$ cat config.mk
export PLATFORM = asap7
export DESIGN_NAME = adder_rr_arbiter_flat
export DESIGN_NICKNAME = d
export VERILOG_FILES = /design/src/rtl/adder_rr_arbiter_if.sv /design/src/rtl/adder_rr_arbiter.sv /design/src/flat_wrapper.sv
export SDC_FILE = /design/constraint.sdc
export NUM_CORES = 1
export LEC_CHECK = 0
export ABC_AREA = 1
export BUFFER_PORTS_ARGS = -buffer_cell BUFx2_ASAP7_75t_R
export CORE_MARGIN = 0.5
export CORE_UTILIZATION = 53
export CORNER = BC
export DETAILED_ROUTE_END_ITERATION = 8
export PLACE_DENSITY = 0.87
export SLEW_MARGIN = 5
export SYNTH_ARGS = -nofsm -noshare
export SYNTH_HDL_FRONTEND = slang
export SYNTH_SLANG_ARGS = --single-unit
export TNS_END_PERCENT = 5
$ cat constraint.sdc
# times in ps, capacitances in fF
create_clock -name clk -period 275 [get_ports clk]
set_input_delay 27.5 -clock clk [delete_from_list [all_inputs] [get_ports clk]]
set_output_delay 27.5 -clock clk [all_outputs]
set_load 1 [all_outputs]
$ cat src/rtl/adder_rr_arbiter_if.sv
`default_nettype none
// ============================================================================
//  Module      : adder_rr_arbiter_if
//  Description : Bundles the requester handshakes and the shared-adder bus
//                seen by adder_rr_arbiter.
//                slave  : the arbiter (drives grants, responses, adder operands)
//                master : the environment (clients plus the adder instance)
//  Ports       : req_valid/req_ready/req_a/req_b   request side, NUM_REQ lanes
//                rsp_valid/rsp_ready/rsp_sum       response side
//                add_a/add_b/add_sum               shared adder datapath
//                busy                              arbiter not idle
//  Revision    : 1.0 - initial release
// ============================================================================
interface adder_rr_arbiter_if #(
    parameter int NUM_REQ = 4,
    parameter int WIDTH   = 8
);
    logic [NUM_REQ-1:0]       req_valid;
    logic [NUM_REQ-1:0]       req_ready;
    logic [NUM_REQ*WIDTH-1:0] req_a;
    logic [NUM_REQ*WIDTH-1:0] req_b;
    logic [NUM_REQ-1:0]       rsp_valid;
    logic [NUM_REQ-1:0]       rsp_ready;
    logic [WIDTH-1:0]         rsp_sum;
    logic [WIDTH-1:0]         add_a;
    logic [WIDTH-1:0]         add_b;
    logic [WIDTH-1:0]         add_sum;
    logic                     busy;

    modport slave (
        input  req_valid, req_a, req_b, rsp_ready, add_sum,
        output req_ready, rsp_valid, rsp_sum, add_a, add_b, busy
    );

    modport master (
        output req_valid, req_a, req_b, rsp_ready, add_sum,
        input  req_ready, rsp_valid, rsp_sum, add_a, add_b, busy
    );
endinterface
`default_nettype wire

$ cat src/rtl/adder_rr_arbiter.sv
`default_nettype none
// ============================================================================
//  Module      : adder_rr_arbiter
//  Description : Round-robin arbiter sharing one registered adder among
//                NUM_REQ requesters, one operation in flight at a time.
//                IDLE grants, WAIT covers the adder latency, RESP holds the
//                result until the granted requester accepts it.
//  Ports       : clk   rising-edge clock
//                rstn  asynchronous active-low reset
//                bus   adder_rr_arbiter_if.slave (request, response, adder)
//  Revision    : 1.0 - initial release
// ============================================================================
module adder_rr_arbiter #(
    parameter int NUM_REQ     = 4,
    parameter int WIDTH       = 8,
    parameter int ADD_LATENCY = 1
) (
    input  wire logic         clk,
    input  wire logic         rstn,
    adder_rr_arbiter_if.slave bus
);

    localparam int GW = (NUM_REQ > 1) ? $clog2(NUM_REQ) : 1;
    localparam int CW = $clog2(ADD_LATENCY + 1) + 1;

    typedef enum logic [1:0] {
        S_IDLE = 2'd0,
        S_WAIT = 2'd1,
        S_RESP = 2'd2
    } state_t;

    state_t             state_q, state_d;
    logic [GW-1:0]      last_grant_q, last_grant_d;
    logic [GW-1:0]      grant_q, grant_d;
    logic [CW-1:0]      cnt_q, cnt_d;
    logic [WIDTH-1:0]   add_a_q, add_a_d;
    logic [WIDTH-1:0]   add_b_q, add_b_d;
    logic [WIDTH-1:0]   rsp_sum_q, rsp_sum_d;
    logic [NUM_REQ-1:0] rsp_valid_q, rsp_valid_d;

    logic [NUM_REQ-1:0] w_req_ready;
    logic [GW-1:0]      w_pick;
    logic               w_found;
    logic [WIDTH-1:0]   w_req_a [NUM_REQ];
    logic [WIDTH-1:0]   w_req_b [NUM_REQ];

    for (genvar gi = 0; gi < NUM_REQ; gi++) begin : g_unpack
        assign w_req_a[gi] = bus.req_a[gi*WIDTH +: WIDTH];
        assign w_req_b[gi] = bus.req_b[gi*WIDTH +: WIDTH];
    end

    // Round-robin scan: lowest-priority position is the last requester served,
    // so the search starts one past it and wraps.
    always_comb begin : p_scan
        logic [GW-1:0] w_idx;
        w_found = 1'b0;
        w_pick  = '0;
        w_idx   = '0;
        for (int k = 1; k <= NUM_REQ; k++) begin
            w_idx = GW'((int'(last_grant_q) + k) % NUM_REQ);
            if (!w_found && bus.req_valid[w_idx]) begin
                w_found = 1'b1;
                w_pick  = w_idx;
            end
        end
    end

    always_comb begin : p_next
        state_d      = state_q;
        last_grant_d = last_grant_q;
        grant_d      = grant_q;
        cnt_d        = cnt_q;
        add_a_d      = add_a_q;
        add_b_d      = add_b_q;
        rsp_sum_d    = rsp_sum_q;
        rsp_valid_d  = rsp_valid_q;
        w_req_ready  = '0;
        case (state_q)
            S_IDLE: begin
                // A grant only exists when its valid is high, so ready here
                // is itself the handshake.
                if (w_found) begin
                    w_req_ready[w_pick] = 1'b1;
                    add_a_d = w_req_a[w_pick];
                    add_b_d = w_req_b[w_pick];
                    grant_d = w_pick;
                    cnt_d   = '0;
                    state_d = S_WAIT;
                end
            end
            S_WAIT: begin
                // Operands went out at the grant edge; the adder output is
                // valid ADD_LATENCY edges later, sampled one edge after that.
                if (cnt_q == CW'(ADD_LATENCY)) begin
                    rsp_sum_d            = bus.add_sum;
                    rsp_valid_d          = '0;
                    rsp_valid_d[grant_q] = 1'b1;
                    state_d              = S_RESP;
                end else begin
                    cnt_d = cnt_q + 1'b1;
                end
            end
            S_RESP: begin
                if (bus.rsp_ready[grant_q]) begin
                    rsp_valid_d  = '0;
                    last_grant_d = grant_q;
                    state_d      = S_IDLE;
                end
            end
            default: begin
                state_d = S_IDLE;
            end
        endcase
    end

    always_ff @(posedge clk or negedge rstn) begin
        if (!rstn) begin
            state_q      <= S_IDLE;
            last_grant_q <= GW'(NUM_REQ - 1);
            grant_q      <= '0;
            cnt_q        <= '0;
            add_a_q      <= '0;
            add_b_q      <= '0;
            rsp_sum_q    <= '0;
            rsp_valid_q  <= '0;
        end else begin
            state_q      <= state_d;
            last_grant_q <= last_grant_d;
            grant_q      <= grant_d;
            cnt_q        <= cnt_d;
            add_a_q      <= add_a_d;
            add_b_q      <= add_b_d;
            rsp_sum_q    <= rsp_sum_d;
            rsp_valid_q  <= rsp_valid_d;
        end
    end

    // Grant is combinational from req_valid, so gate it with reset directly.
    assign bus.req_ready = w_req_ready & {NUM_REQ{rstn}};
    assign bus.rsp_valid = rsp_valid_q;
    assign bus.rsp_sum   = rsp_sum_q;
    assign bus.add_a     = add_a_q;
    assign bus.add_b     = add_b_q;
    assign bus.busy      = (state_q != S_IDLE);

endmodule
`default_nettype wire
$ cat src/flat_wrapper.sv
// flat-port wrapper written by rule: the top's interface ports become plain ports
module adder_rr_arbiter_flat 
#(
    parameter int NUM_REQ     = 4,
    parameter int WIDTH       = 8,
    parameter int ADD_LATENCY = 1
)
  (clk, rstn, bus_req_valid, bus_req_a, bus_req_b, bus_rsp_ready, bus_add_sum, bus_req_ready, bus_rsp_valid, bus_rsp_sum, bus_add_a, bus_add_b, bus_busy);
  adder_rr_arbiter_if #(.NUM_REQ(NUM_REQ), .WIDTH(WIDTH)) bus_i ();
  input  wire logic clk;
  input  wire logic rstn;
  input wire logic [$bits(bus_i.req_valid)-1:0] bus_req_valid;
  input wire logic [$bits(bus_i.req_a)-1:0] bus_req_a;
  input wire logic [$bits(bus_i.req_b)-1:0] bus_req_b;
  input wire logic [$bits(bus_i.rsp_ready)-1:0] bus_rsp_ready;
  input wire logic [$bits(bus_i.add_sum)-1:0] bus_add_sum;
  output wire logic [$bits(bus_i.req_ready)-1:0] bus_req_ready;
  output wire logic [$bits(bus_i.rsp_valid)-1:0] bus_rsp_valid;
  output wire logic [$bits(bus_i.rsp_sum)-1:0] bus_rsp_sum;
  output wire logic [$bits(bus_i.add_a)-1:0] bus_add_a;
  output wire logic [$bits(bus_i.add_b)-1:0] bus_add_b;
  output wire logic [$bits(bus_i.busy)-1:0] bus_busy;
  assign bus_i.req_valid = bus_req_valid;
  assign bus_i.req_a = bus_req_a;
  assign bus_i.req_b = bus_req_b;
  assign bus_i.rsp_ready = bus_rsp_ready;
  assign bus_i.add_sum = bus_add_sum;
  assign bus_req_ready = bus_i.req_ready;
  assign bus_rsp_valid = bus_i.rsp_valid;
  assign bus_rsp_sum = bus_i.rsp_sum;
  assign bus_add_a = bus_i.add_a;
  assign bus_add_b = bus_i.add_b;
  assign bus_busy = bus_i.busy;
  adder_rr_arbiter #(.NUM_REQ(NUM_REQ), .WIDTH(WIDTH), .ADD_LATENCY(ADD_LATENCY)) u_core (.clk(clk), .rstn(rstn), .bus(bus_i));
endmodule
# Word level (Yosys, flattened, before mapping)

Index checks and enable logic that the tools add are counted.

$add $sub $neg: 5
Equal/unequal tests: 7
Bitwise gates (word level): 2
Muxes and demuxes: 40
Magnitude comparators: 9
Reductions and logical operators: 18

Operator list:

| operator                                                           | count |
|---|---|
| binary-select mux 8 bit (select 2 bit)                             | 2 |
| 2-to-1 mux 8 bit                                                   | 4 |
| less-than comparator 2 x 3 -> 1 bit (second input constant)        | 6 |
| 2-to-1 mux 2 bit                                                   | 9 |
| 2-to-1 mux 4 bit                                                   | 4 |
| 2-to-1 mux 1 bit                                                   | 11 |
| binary-select mux 1 bit (select 2 bit)                             | 5 |
| AND reduction 3 bit                                                | 3 |
| case mux 4 bit (2 select lines)                                    | 1 |
| adder 2 x 1 -> 2 bit (second input constant)                       | 3 |
| != test 2 x 1 -> 1 bit (second input constant)                     | 3 |
| case mux 2 bit (3 select lines)                                    | 1 |
| AND reduction 2 bit                                                | 3 |
| nonzero test 2 bit                                                 | 3 |
| logical AND 1 bit                                                  | 5 |
| adder 2 bit (second input constant)                                | 2 |
| bitwise AND 4 bit                                                  | 1 |
| demux 1 bit (select 2 bit)                                         | 2 |
| == test 2 x 1 -> 1 bit (second input constant)                     | 2 |
| greater-or-equal comparator 2 x 1 -> 1 bit (second input constant) | 2 |
| case mux 2 bit (2 select lines)                                    | 1 |
| greater-or-equal comparator 3 bit (second input constant)          | 1 |
| logical NOT 1 bit                                                  | 3 |
| inverter 2 -> 3 bit                                                | 1 |
| 3 further kinds                                                    | 3 |

Word-level logic and storage cells: 89
Bits of input ports: 82
Output and inout port bits: 33
Register bits: 36

# Logic depth before layout (Yosys ltp)

Gate-level depths: netlist of the first run.

Word-level depth: 20
Gate-level depth with buffers: 14
Depth with buffers taken out: 12

# Worst setup path after synthesis of the first run

Ideal clock, no wire load.

Path kind: flip-flop to output port
Start point: register u_core.last_grant_q[0]
End point: output port bus_req_ready[1]
Path buffers: 3
Cell stages (with the launch flop): 12
Arrival: 221.4 ps
Path slack: 26.1 ps
Cell sequence: DFFASRHQNx1 > BUFx6f > BUFx12f > NAND2x2 > OAI21x1 > OAI21x1 > NOR2x1 > NOR2x1 > NAND2x2 > BUFx6f > NOR2x2 > AND3x1

Longest elaborated chain between the ends: 20

Ends and longest elaborated chain:

| item                                                                                                                           | RTL line                | RTL |
|---|---|---|
| start, declared                                                                                                                | adder_rr_arbiter.sv:33  | `logic [GW-1:0] last_grant_q, last_grant_d;` |
| start signal, assigned                                                                                                         | adder_rr_arbiter.sv:119 | `last_grant_q <= GW'(NUM_REQ - 1);` |
| start signal, assigned                                                                                                         | adder_rr_arbiter.sv:128 | `last_grant_q <= last_grant_d;` |
| adder 2 x 1 -> 2 bit                                                                                                           | adder_rr_arbiter.sv:60  | `w_idx = GW'((int'(last_grant_q) + k) % NUM_REQ);` |
| binary-select mux 1 bit (select 2 bit)                                                                                         | adder_rr_arbiter.sv:61  | `if (!w_found && bus.req_valid[w_idx]) begin` |
| 2-to-1 mux 1 bit (not written as such)                                                                                         | adder_rr_arbiter.sv:61  |  |
| 2-to-1 mux 1 bit                                                                                                               | adder_rr_arbiter.sv:61  |  |
| logical NOT 1 bit                                                                                                              | adder_rr_arbiter.sv:61  |  |
| logical AND 1 bit                                                                                                              | adder_rr_arbiter.sv:61  |  |
| 2-to-1 mux 1 bit                                                                                                               | adder_rr_arbiter.sv:61  |  |
| logical NOT 1 bit                                                                                                              | adder_rr_arbiter.sv:61  |  |
| [... 4 more ...]                                                                                                               | -                       |  |
| 2-to-1 mux 2 bit                                                                                                               | adder_rr_arbiter.sv:61  |  |
| less-than comparator 2 x 3 -> 1 bit (not written as such) / greater-or-equal comparator 2 x 1 -> 1 bit (equally long branches) | adder_rr_arbiter.sv:83  | `w_req_ready[w_pick] = 1'b1;` |
| logical AND 1 bit (not written as such)                                                                                        | adder_rr_arbiter.sv:83  |  |
| 2-to-1 mux 1 bit (not written as such)                                                                                         | adder_rr_arbiter.sv:83  |  |
| demux 1 bit (select 2 bit)                                                                                                     | adder_rr_arbiter.sv:83  |  |
| 2-to-1 mux 4 bit (*)                                                                                                           | adder_rr_arbiter.sv:82  | `if (w_found) begin` |
| 2-to-1 mux 4 bit (*)                                                                                                           | adder_rr_arbiter.sv:78  | `case (state_q)` |
| bitwise AND 4 bit (*)                                                                                                          | adder_rr_arbiter.sv:139 | `assign bus.req_ready = w_req_ready & {NUM_REQ{rstn}};` |
| end, declared                                                                                                                  | flat_wrapper.sv:17      | `output wire logic [$bits(bus_i.req_ready)-1:0] bus_req_ready;` |

Mark *: on every way between the ends. The rest lies on a longest branch, timed or not. The select of a mux whose other input is x is not followed.

# Final worst setup path of the first run

Start point: register u_core.last_grant_q[0]
End point: output port bus_req_ready[3]

Same word-level chain as after synthesis.

==> results of run 1 <==
==> metal layers <==
layer / GRT usage / vias up / part of all wire
M7: 0 / - / 0
M6: 0 / 0 / 0
M5: 0.0323 / 0 / 0.045
M4: 0.0388 / 71 / 0.11
M3: 0.245 / 266 / 0.51
M2: 0.254 / 1938 / 0.34
M1: - / 1494 / -
==> through the flow <==
| stage | util | instances | setup WS [ps] | hold WS (ps) |
|---|---|---|---|---|
| 3_5_place_dp | 0.689 | 573 | -1.35 | 32.4 |
| 4_1_cts | 0.734 | 611 | -11.5 | 0.0642 |
| 2_1_floorplan | - | 397 | 26.1 | 1.71 |
| 5_1_grt | 0.745 | 618 | -23.3 | -0.232 |
| 6_report | 0.745 | 618 | -17.0 | 0.845 |
| 3_3_place_gp | 0.689 | 573 | 3.80 | 32.2 |
==> kinds of logic after synthesis <==
family          count (synthesis)  synth area share
buf+inv                        78             0.110
xor+xnor                        2           0.00722
flops                          36             0.307
other cells                     1          0.000984
simple gates                  126             0.275
compound gates                119             0.300
==> synth_stat cells <==
cell         count
INVx1           54
NAND2x1         54
OAI21x1         46
NOR2x1          44
AOI21x1         42
DFFASRHQNx1     36
AO21x1          24
BUFx2           11
NOR3x1           7
AND2x2           5
BUFx6f           4
NAND2x2          4
OAI22x1          4
AND3x1           3
AND4x1           3
BUFx12f          2
BUFx4f           2
INVx2            2
AND2x4           1
AO221x1          1
AO22x1           1
BUFx3            1
INVx4            1
INVx5            1
NAND3x1          1
NOR2x2           1
NOR3x2           1
OA21x2           1
OR3x1            1
OR4x1            1
TIEHIx1          1
XNOR2x2          1
XOR2x2           1
==> repair_timing <==
item,CTS,global route
setup endpoints to repair,4,20
gates resized for setup,9,10
endpoints found under the hold margin,19,5
hold buffers,11,5
pin swaps,15,12
gates cloned,1,0
setup buffers,18,2
==> final timing paths <==
check,to,depth (start not counted)
worst max-delay path,bus_req_ready[3],12
worst min-delay path,u_core.bus.add_b[3]$_DFFE_PN0P_,3
worst max register to register,u_core.bus.add_b[4]$_DFFE_PN0P_,14
worst min register to register,u_core.bus.rsp_valid[1]$_DFFE_PN0P_,1
max in group asynchronous,u_core.last_grant_q[1]$_DFFE_PN1P_,4
min in group asynchronous,u_core.bus.add_b[7]$_DFFE_PN0P_,3
==> sequential cells by signal (all words and copies together), names as in the netlist <==
name                  cells
u_core.cnt_q              2
u_core.last_grant_q       2
u_core.bus.rsp_sum        8
u_core.bus.add_b          8
u_core.state_q            2
u_core.bus.rsp_valid      4
u_core.grant_q            2
u_core.bus.add_a          8
==> layout by cell type (no fill, tap or decap), types with 24 or more instances in the layout <==
cell / count
BUFx2: 133
INVx1: 54
NAND2x1: 51
OAI21x1: 46
AOI21x1: 42
NOR2x1: 40
DFFASRHQNx1: 36
TIEHIx1: 36
BUFx3: 31
AO21x1: 24
==> final cells by class <==
type | count | share of cell area
multi-input cells | 247 | 0.436
flip-flops and latches | 36 | 0.227
repair buffers | 167 | 0.222
inverters | 58 | 0.0448
well taps | 66 | 0.0320
tie cells | 36 | 0.0261
clock buffers | 7 | 0.0111
clock inverters | 1 | 0.00121
==> critical path, delay by kind of cell (launching register included) <==
kind / cells / cell delay [ps]
simple gates: 5 / 76
compound gates: 2 / 25
flops: 1 / 50
buf+inv: 5 / 71
==> results.json, run 1 <==
{
  "dieArea_um2": 103,
  "critical_path_class": "register to output pin",
  "hold_start": "bus_req_b[11]",
  "slew_viol_final": 0,
  "crit_slowest_cell": "DFFASRHQNx1",
  "fin_nets": 633,
  "yosysTopAreaCellShare": 0.307,
  "seq_area_frac_synth": 0.307,
  "crit_start": "u_core.last_grant_q[0]$_DFFE_PN1P_",
  "r2r_start": "u_core.last_grant_q[0]$_DFFE_PN1P_",
  "rows": 33,
  "overflow": 0,
  "relSlewSlack": 0.779,
  "area_growth_pct": 35.5,
  "cpMostUsedCell": "NAND2x1",
  "synth_area_um2": 44.5,
  "grt_max_degree": 28,
  "status": "finished, violations left",
  "root_buffer": "BUFx2",
  "synth_area_leaders": "DFFASRHQNx1, OAI21x1, AOI21x1, NAND2x1, NOR2x1",
  "wl_per_cell_um": 1.53,
  "grt_pass1_wl_um": 1560,
  "port_buffers": 114,
  "start_util": 0.550,
  "worstPathRequired_ps": 248,
  "violations": "negative setup slack",
  "die_w_um": 10.2,
  "synth_seq_cells": 36,
  "grt_pass1_vias": 3776,
  "yosys_warnings": 1,
  "syn-instance-count": 362,
  "place_congestion": 0.565,
  "timing.final.ws_setup_ps": -17.0,
  "synth_area_per_cell_um2": 0.123,
  "clk_latency_ps": 39,
  "setup_viol": 4,
  "core-area_um2": 80.8,
  "min_period_ps": 292,
  "ys_types": 33,
  "m3_length_um": 482,
  "ctsLongestPathBuffers": 2,
  "gr-usage-all-layers": 0.117,
  "clock_sinks": 36,
  "placed_cell_area_um2": 55.7,
  "cp_cell_sequence": "BUFx6f, INVx6, NAND2x1, NAND2x1, NAND2x1, OAI21x1, NAND2x1, OAI21x1, BUFx3, INVx2, AND4x1, BUFx3",
  "fin_tns_setup_ps": -55.8,
  "rsz0062_at_grt": "true",
  "wl_um": 946,
  "final_layout_size_suffix_gt1_frac": 0.364,
  "cp.arrival_ps": 265,
  "avgViaCountPerCell": 6.10,
  "hold_viol": 0,
  "hpwl_um": 719,
  "maxCapViolations": 0,
  "worst_pin_slew_ps": 70.6,
  "post-route-drc-count": 0,
  "first_iter_violations": 47,
  "cp-start-kind": "register",
  "cpPeakStageDelay_ps": 50,
  "max_freq_mhz": 3420,
  "cp_max_fo": 8,
  "seqCellArea_um2": 13.6,
  "die_y_um": 10.2,
  "fin_crit_sh": 1.06,
  "drt-pass1-iter-count": 4,
  "dr_wl_m4_um": 101,
  "worstSetupEndpointType": "output pin",
  "hold_class": "input port to register",
  "multi_input_area_um2": 26.3,
  "final_area_um2": 60.2,
  "detail-route-antenna-nets": 0,
  "cts_tree": "built",
  "synth_top_area_cell": "DFFASRHQNx1",
  "cts_buffers": 5,
  "nFillCells": 393,
  "pin_count": 115,
  "ff2ff_setup_slack_ps": 1,
  "num_vias": 3769,
  "clk_pin_slew_ps": 26,
  "antennaDiodeCount": 0,
  "fin_skew_ps": 3.59,
  "m2Wirelength_um": 318,
  "htreeDepth": 2
}
Power of run 1 is not shown: default switching activity piles up to over one toggle a cycle in this logic, so the estimate is an artifact.
==> run 2, diff against run 1 <==
==> constraint.sdc (replaced) <==
# times in ps, capacitances in fF
create_clock -name clk -period 310 [get_ports clk]
set_input_delay 31 -clock clk [delete_from_list [all_inputs] [get_ports clk]]
set_output_delay 31 -clock clk [all_outputs]
set_load 1 [all_outputs]
==> results.json, run 2 (synthesis gave the netlist of run 1 again) <==
{
  "rsz0062_at_grt": "true",
  "status": "finished clean",
  "htreeDepth": 2,
  "overflow": 0,
  "cp.arrival_ps": 271,
  "pin_count": 115,
  "dieArea_um2": 103,
  "ctsLongestPathBuffers": 2,
  "cp_max_fo": 25,
  "die_y_um": 10.2,
  "avgViaCountPerCell": 6.18,
  "wl_um": 927,
  "clk_pin_slew_ps": 24,
  "wl_per_cell_um": 1.55,
  "final_cell_mix": "BUFx2, NAND2x1, INVx1",
  "start_util": 0.550,
  "nFillCells": 417,
  "seqCellArea_um2": 13.6,
  "cp-start-kind": "register",
  "multi_input_area_um2": 25.9,
  "place_congestion": 0.573,
  "port_buffers": 114,
  "final_layout_size_suffix_gt1_frac": 0.331,
  "final_common_cell": "BUFx2",
  "fin_tns_setup_ps": 0,
  "fin_skew_ps": 3.20,
  "detail-route-antenna-nets": 0,
  "cp_cell_sequence": "BUFx6f, BUFx6f, NOR2x1, NOR2x1, OR4x2, AND2x6, AND4x1, BUFx2",
  "max_freq_mhz": 3310,
  "cts_tree": "built",
  "cts_buffers": 5,
  "rows": 33,
  "grt_pass1_wl_um": 1490,
  "relSlewSlack": 0.800,
  "area_growth_pct": 30.2,
  "hpwl_um": 723,
  "drt-pass1-iter-count": 3,
  "root_buffer": "BUFx2",
  "slew_viol_final": 0,
  "utilization": 0.716,
  "cpPeakStageDelay_ps": 46,
  "post-route-drc-count": 0,
  "die_w_um": 10.2,
  "min_period_ps": 302,
  "gr-usage-all-layers": 0.114,
  "maxCapViolations": 0,
  "antennaDiodeCount": 0,
  "grt_pass1_vias": 3550,
  "clk_latency_ps": 38,
  "fin_nets": 613,
  "worst-r2r-cell-count": 12,
  "holdPathStages": 2,
  "setup_viol": 0,
  "worst_pin_slew_ps": 63.9,
  "grt_max_degree": 28,
  "fin_crit_sh": 0.975,
  "worstSetupEndpointType": "output pin",
  "num_vias": 3694,
  "clock_sinks": 36,
  "first_iter_violations": 74,
  "core-area_um2": 80.8,
  "hold_class": "input port to register",
  "crit_slowest_cell": "DFFASRHQNx1",
  "worstPathRequired_ps": 279,
  "critical_path_class": "register to output pin",
  "hold_viol": 0
}
## run 2: worst max-delay path: cells and delay by family (launching register included)
family | cells | cell delay, ps
and+or+nand+nor | 5 | 126
buffers and inverters | 3 | 51
DFF | 1 | 46
## run 2: path summary, 6_finish.rpt
| check | start | to | slack, ps |
|---|---|---|---|
| setup / recovery | u_core.last_grant_q[0]$_DFFE_PN1P_ | bus_req_ready[2] | 8 |
| hold / removal | bus_add_sum[7] | u_core.bus.rsp_sum[7]$_DFFE_PN0P_ | 3 |
| setup reg to reg | u_core.last_grant_q[0]$_DFFE_PN1P_ | u_core.bus.add_b[0]$_DFFE_PN0P_ | 28 |
| hold reg to reg | u_core.bus.rsp_valid[1]$_DFFE_PN0P_ | u_core.bus.rsp_valid[1]$_DFFE_PN0P_ | 38 |
| max in group asynchronous | rstn | u_core.last_grant_q[1]$_DFFE_PN1P_ | 230 |
| min in group asynchronous | rstn | u_core.bus.add_a[7]$_DFFE_PN0P_ | 5 |
## run 2: metal layers
metal,up-vias,global-route usage,routed length (um)
M4,74,0.0355,95
M2,1895,0.255,312
M3,271,0.228,468
M1,1454,-,-
M7,-,0,0
M6,0,0,0
M5,0,0.0377,50
## run 2: stage by stage
| step | instance area, um2 | setup slack, ps | std cells | hold slack [ps] |
|---|---|---|---|---|
| global placement | 55.0 | 33.8 | 567 | 35.8 |
| CTS | 56.8 | 0.425 | 585 | 1.42 |
| floorplan | 46.0 | 57.6 | 397 | 5.21 |
| global route | 57.9 | -0.676 | 598 | 0.233 |
| detailed placement | 55.0 | 28.1 | 567 | 35.7 |
| finish | 57.9 | 7.69 | 598 | 3.26 |
## run 2: repair_timing
action,in CTS,in global routing
hold buffers,1,7
endpoints found under the setup margin,4,4
hold endpoints to repair,9,7
pin swaps,1,1
gates resized for setup,5,3
setup buffers,9,6
## run 2: area by class of cell
type                    count  share of cell area
inverters                  58              0.0468
tie cells                  36              0.0272
repair buffers            147               0.197
well taps                  66              0.0332
flip-flops and latches     36               0.236
clock inverters             1             0.00151
clock buffers               7              0.0106
multi-input cells         247               0.447
Power of run 2 is left out for the same reason.
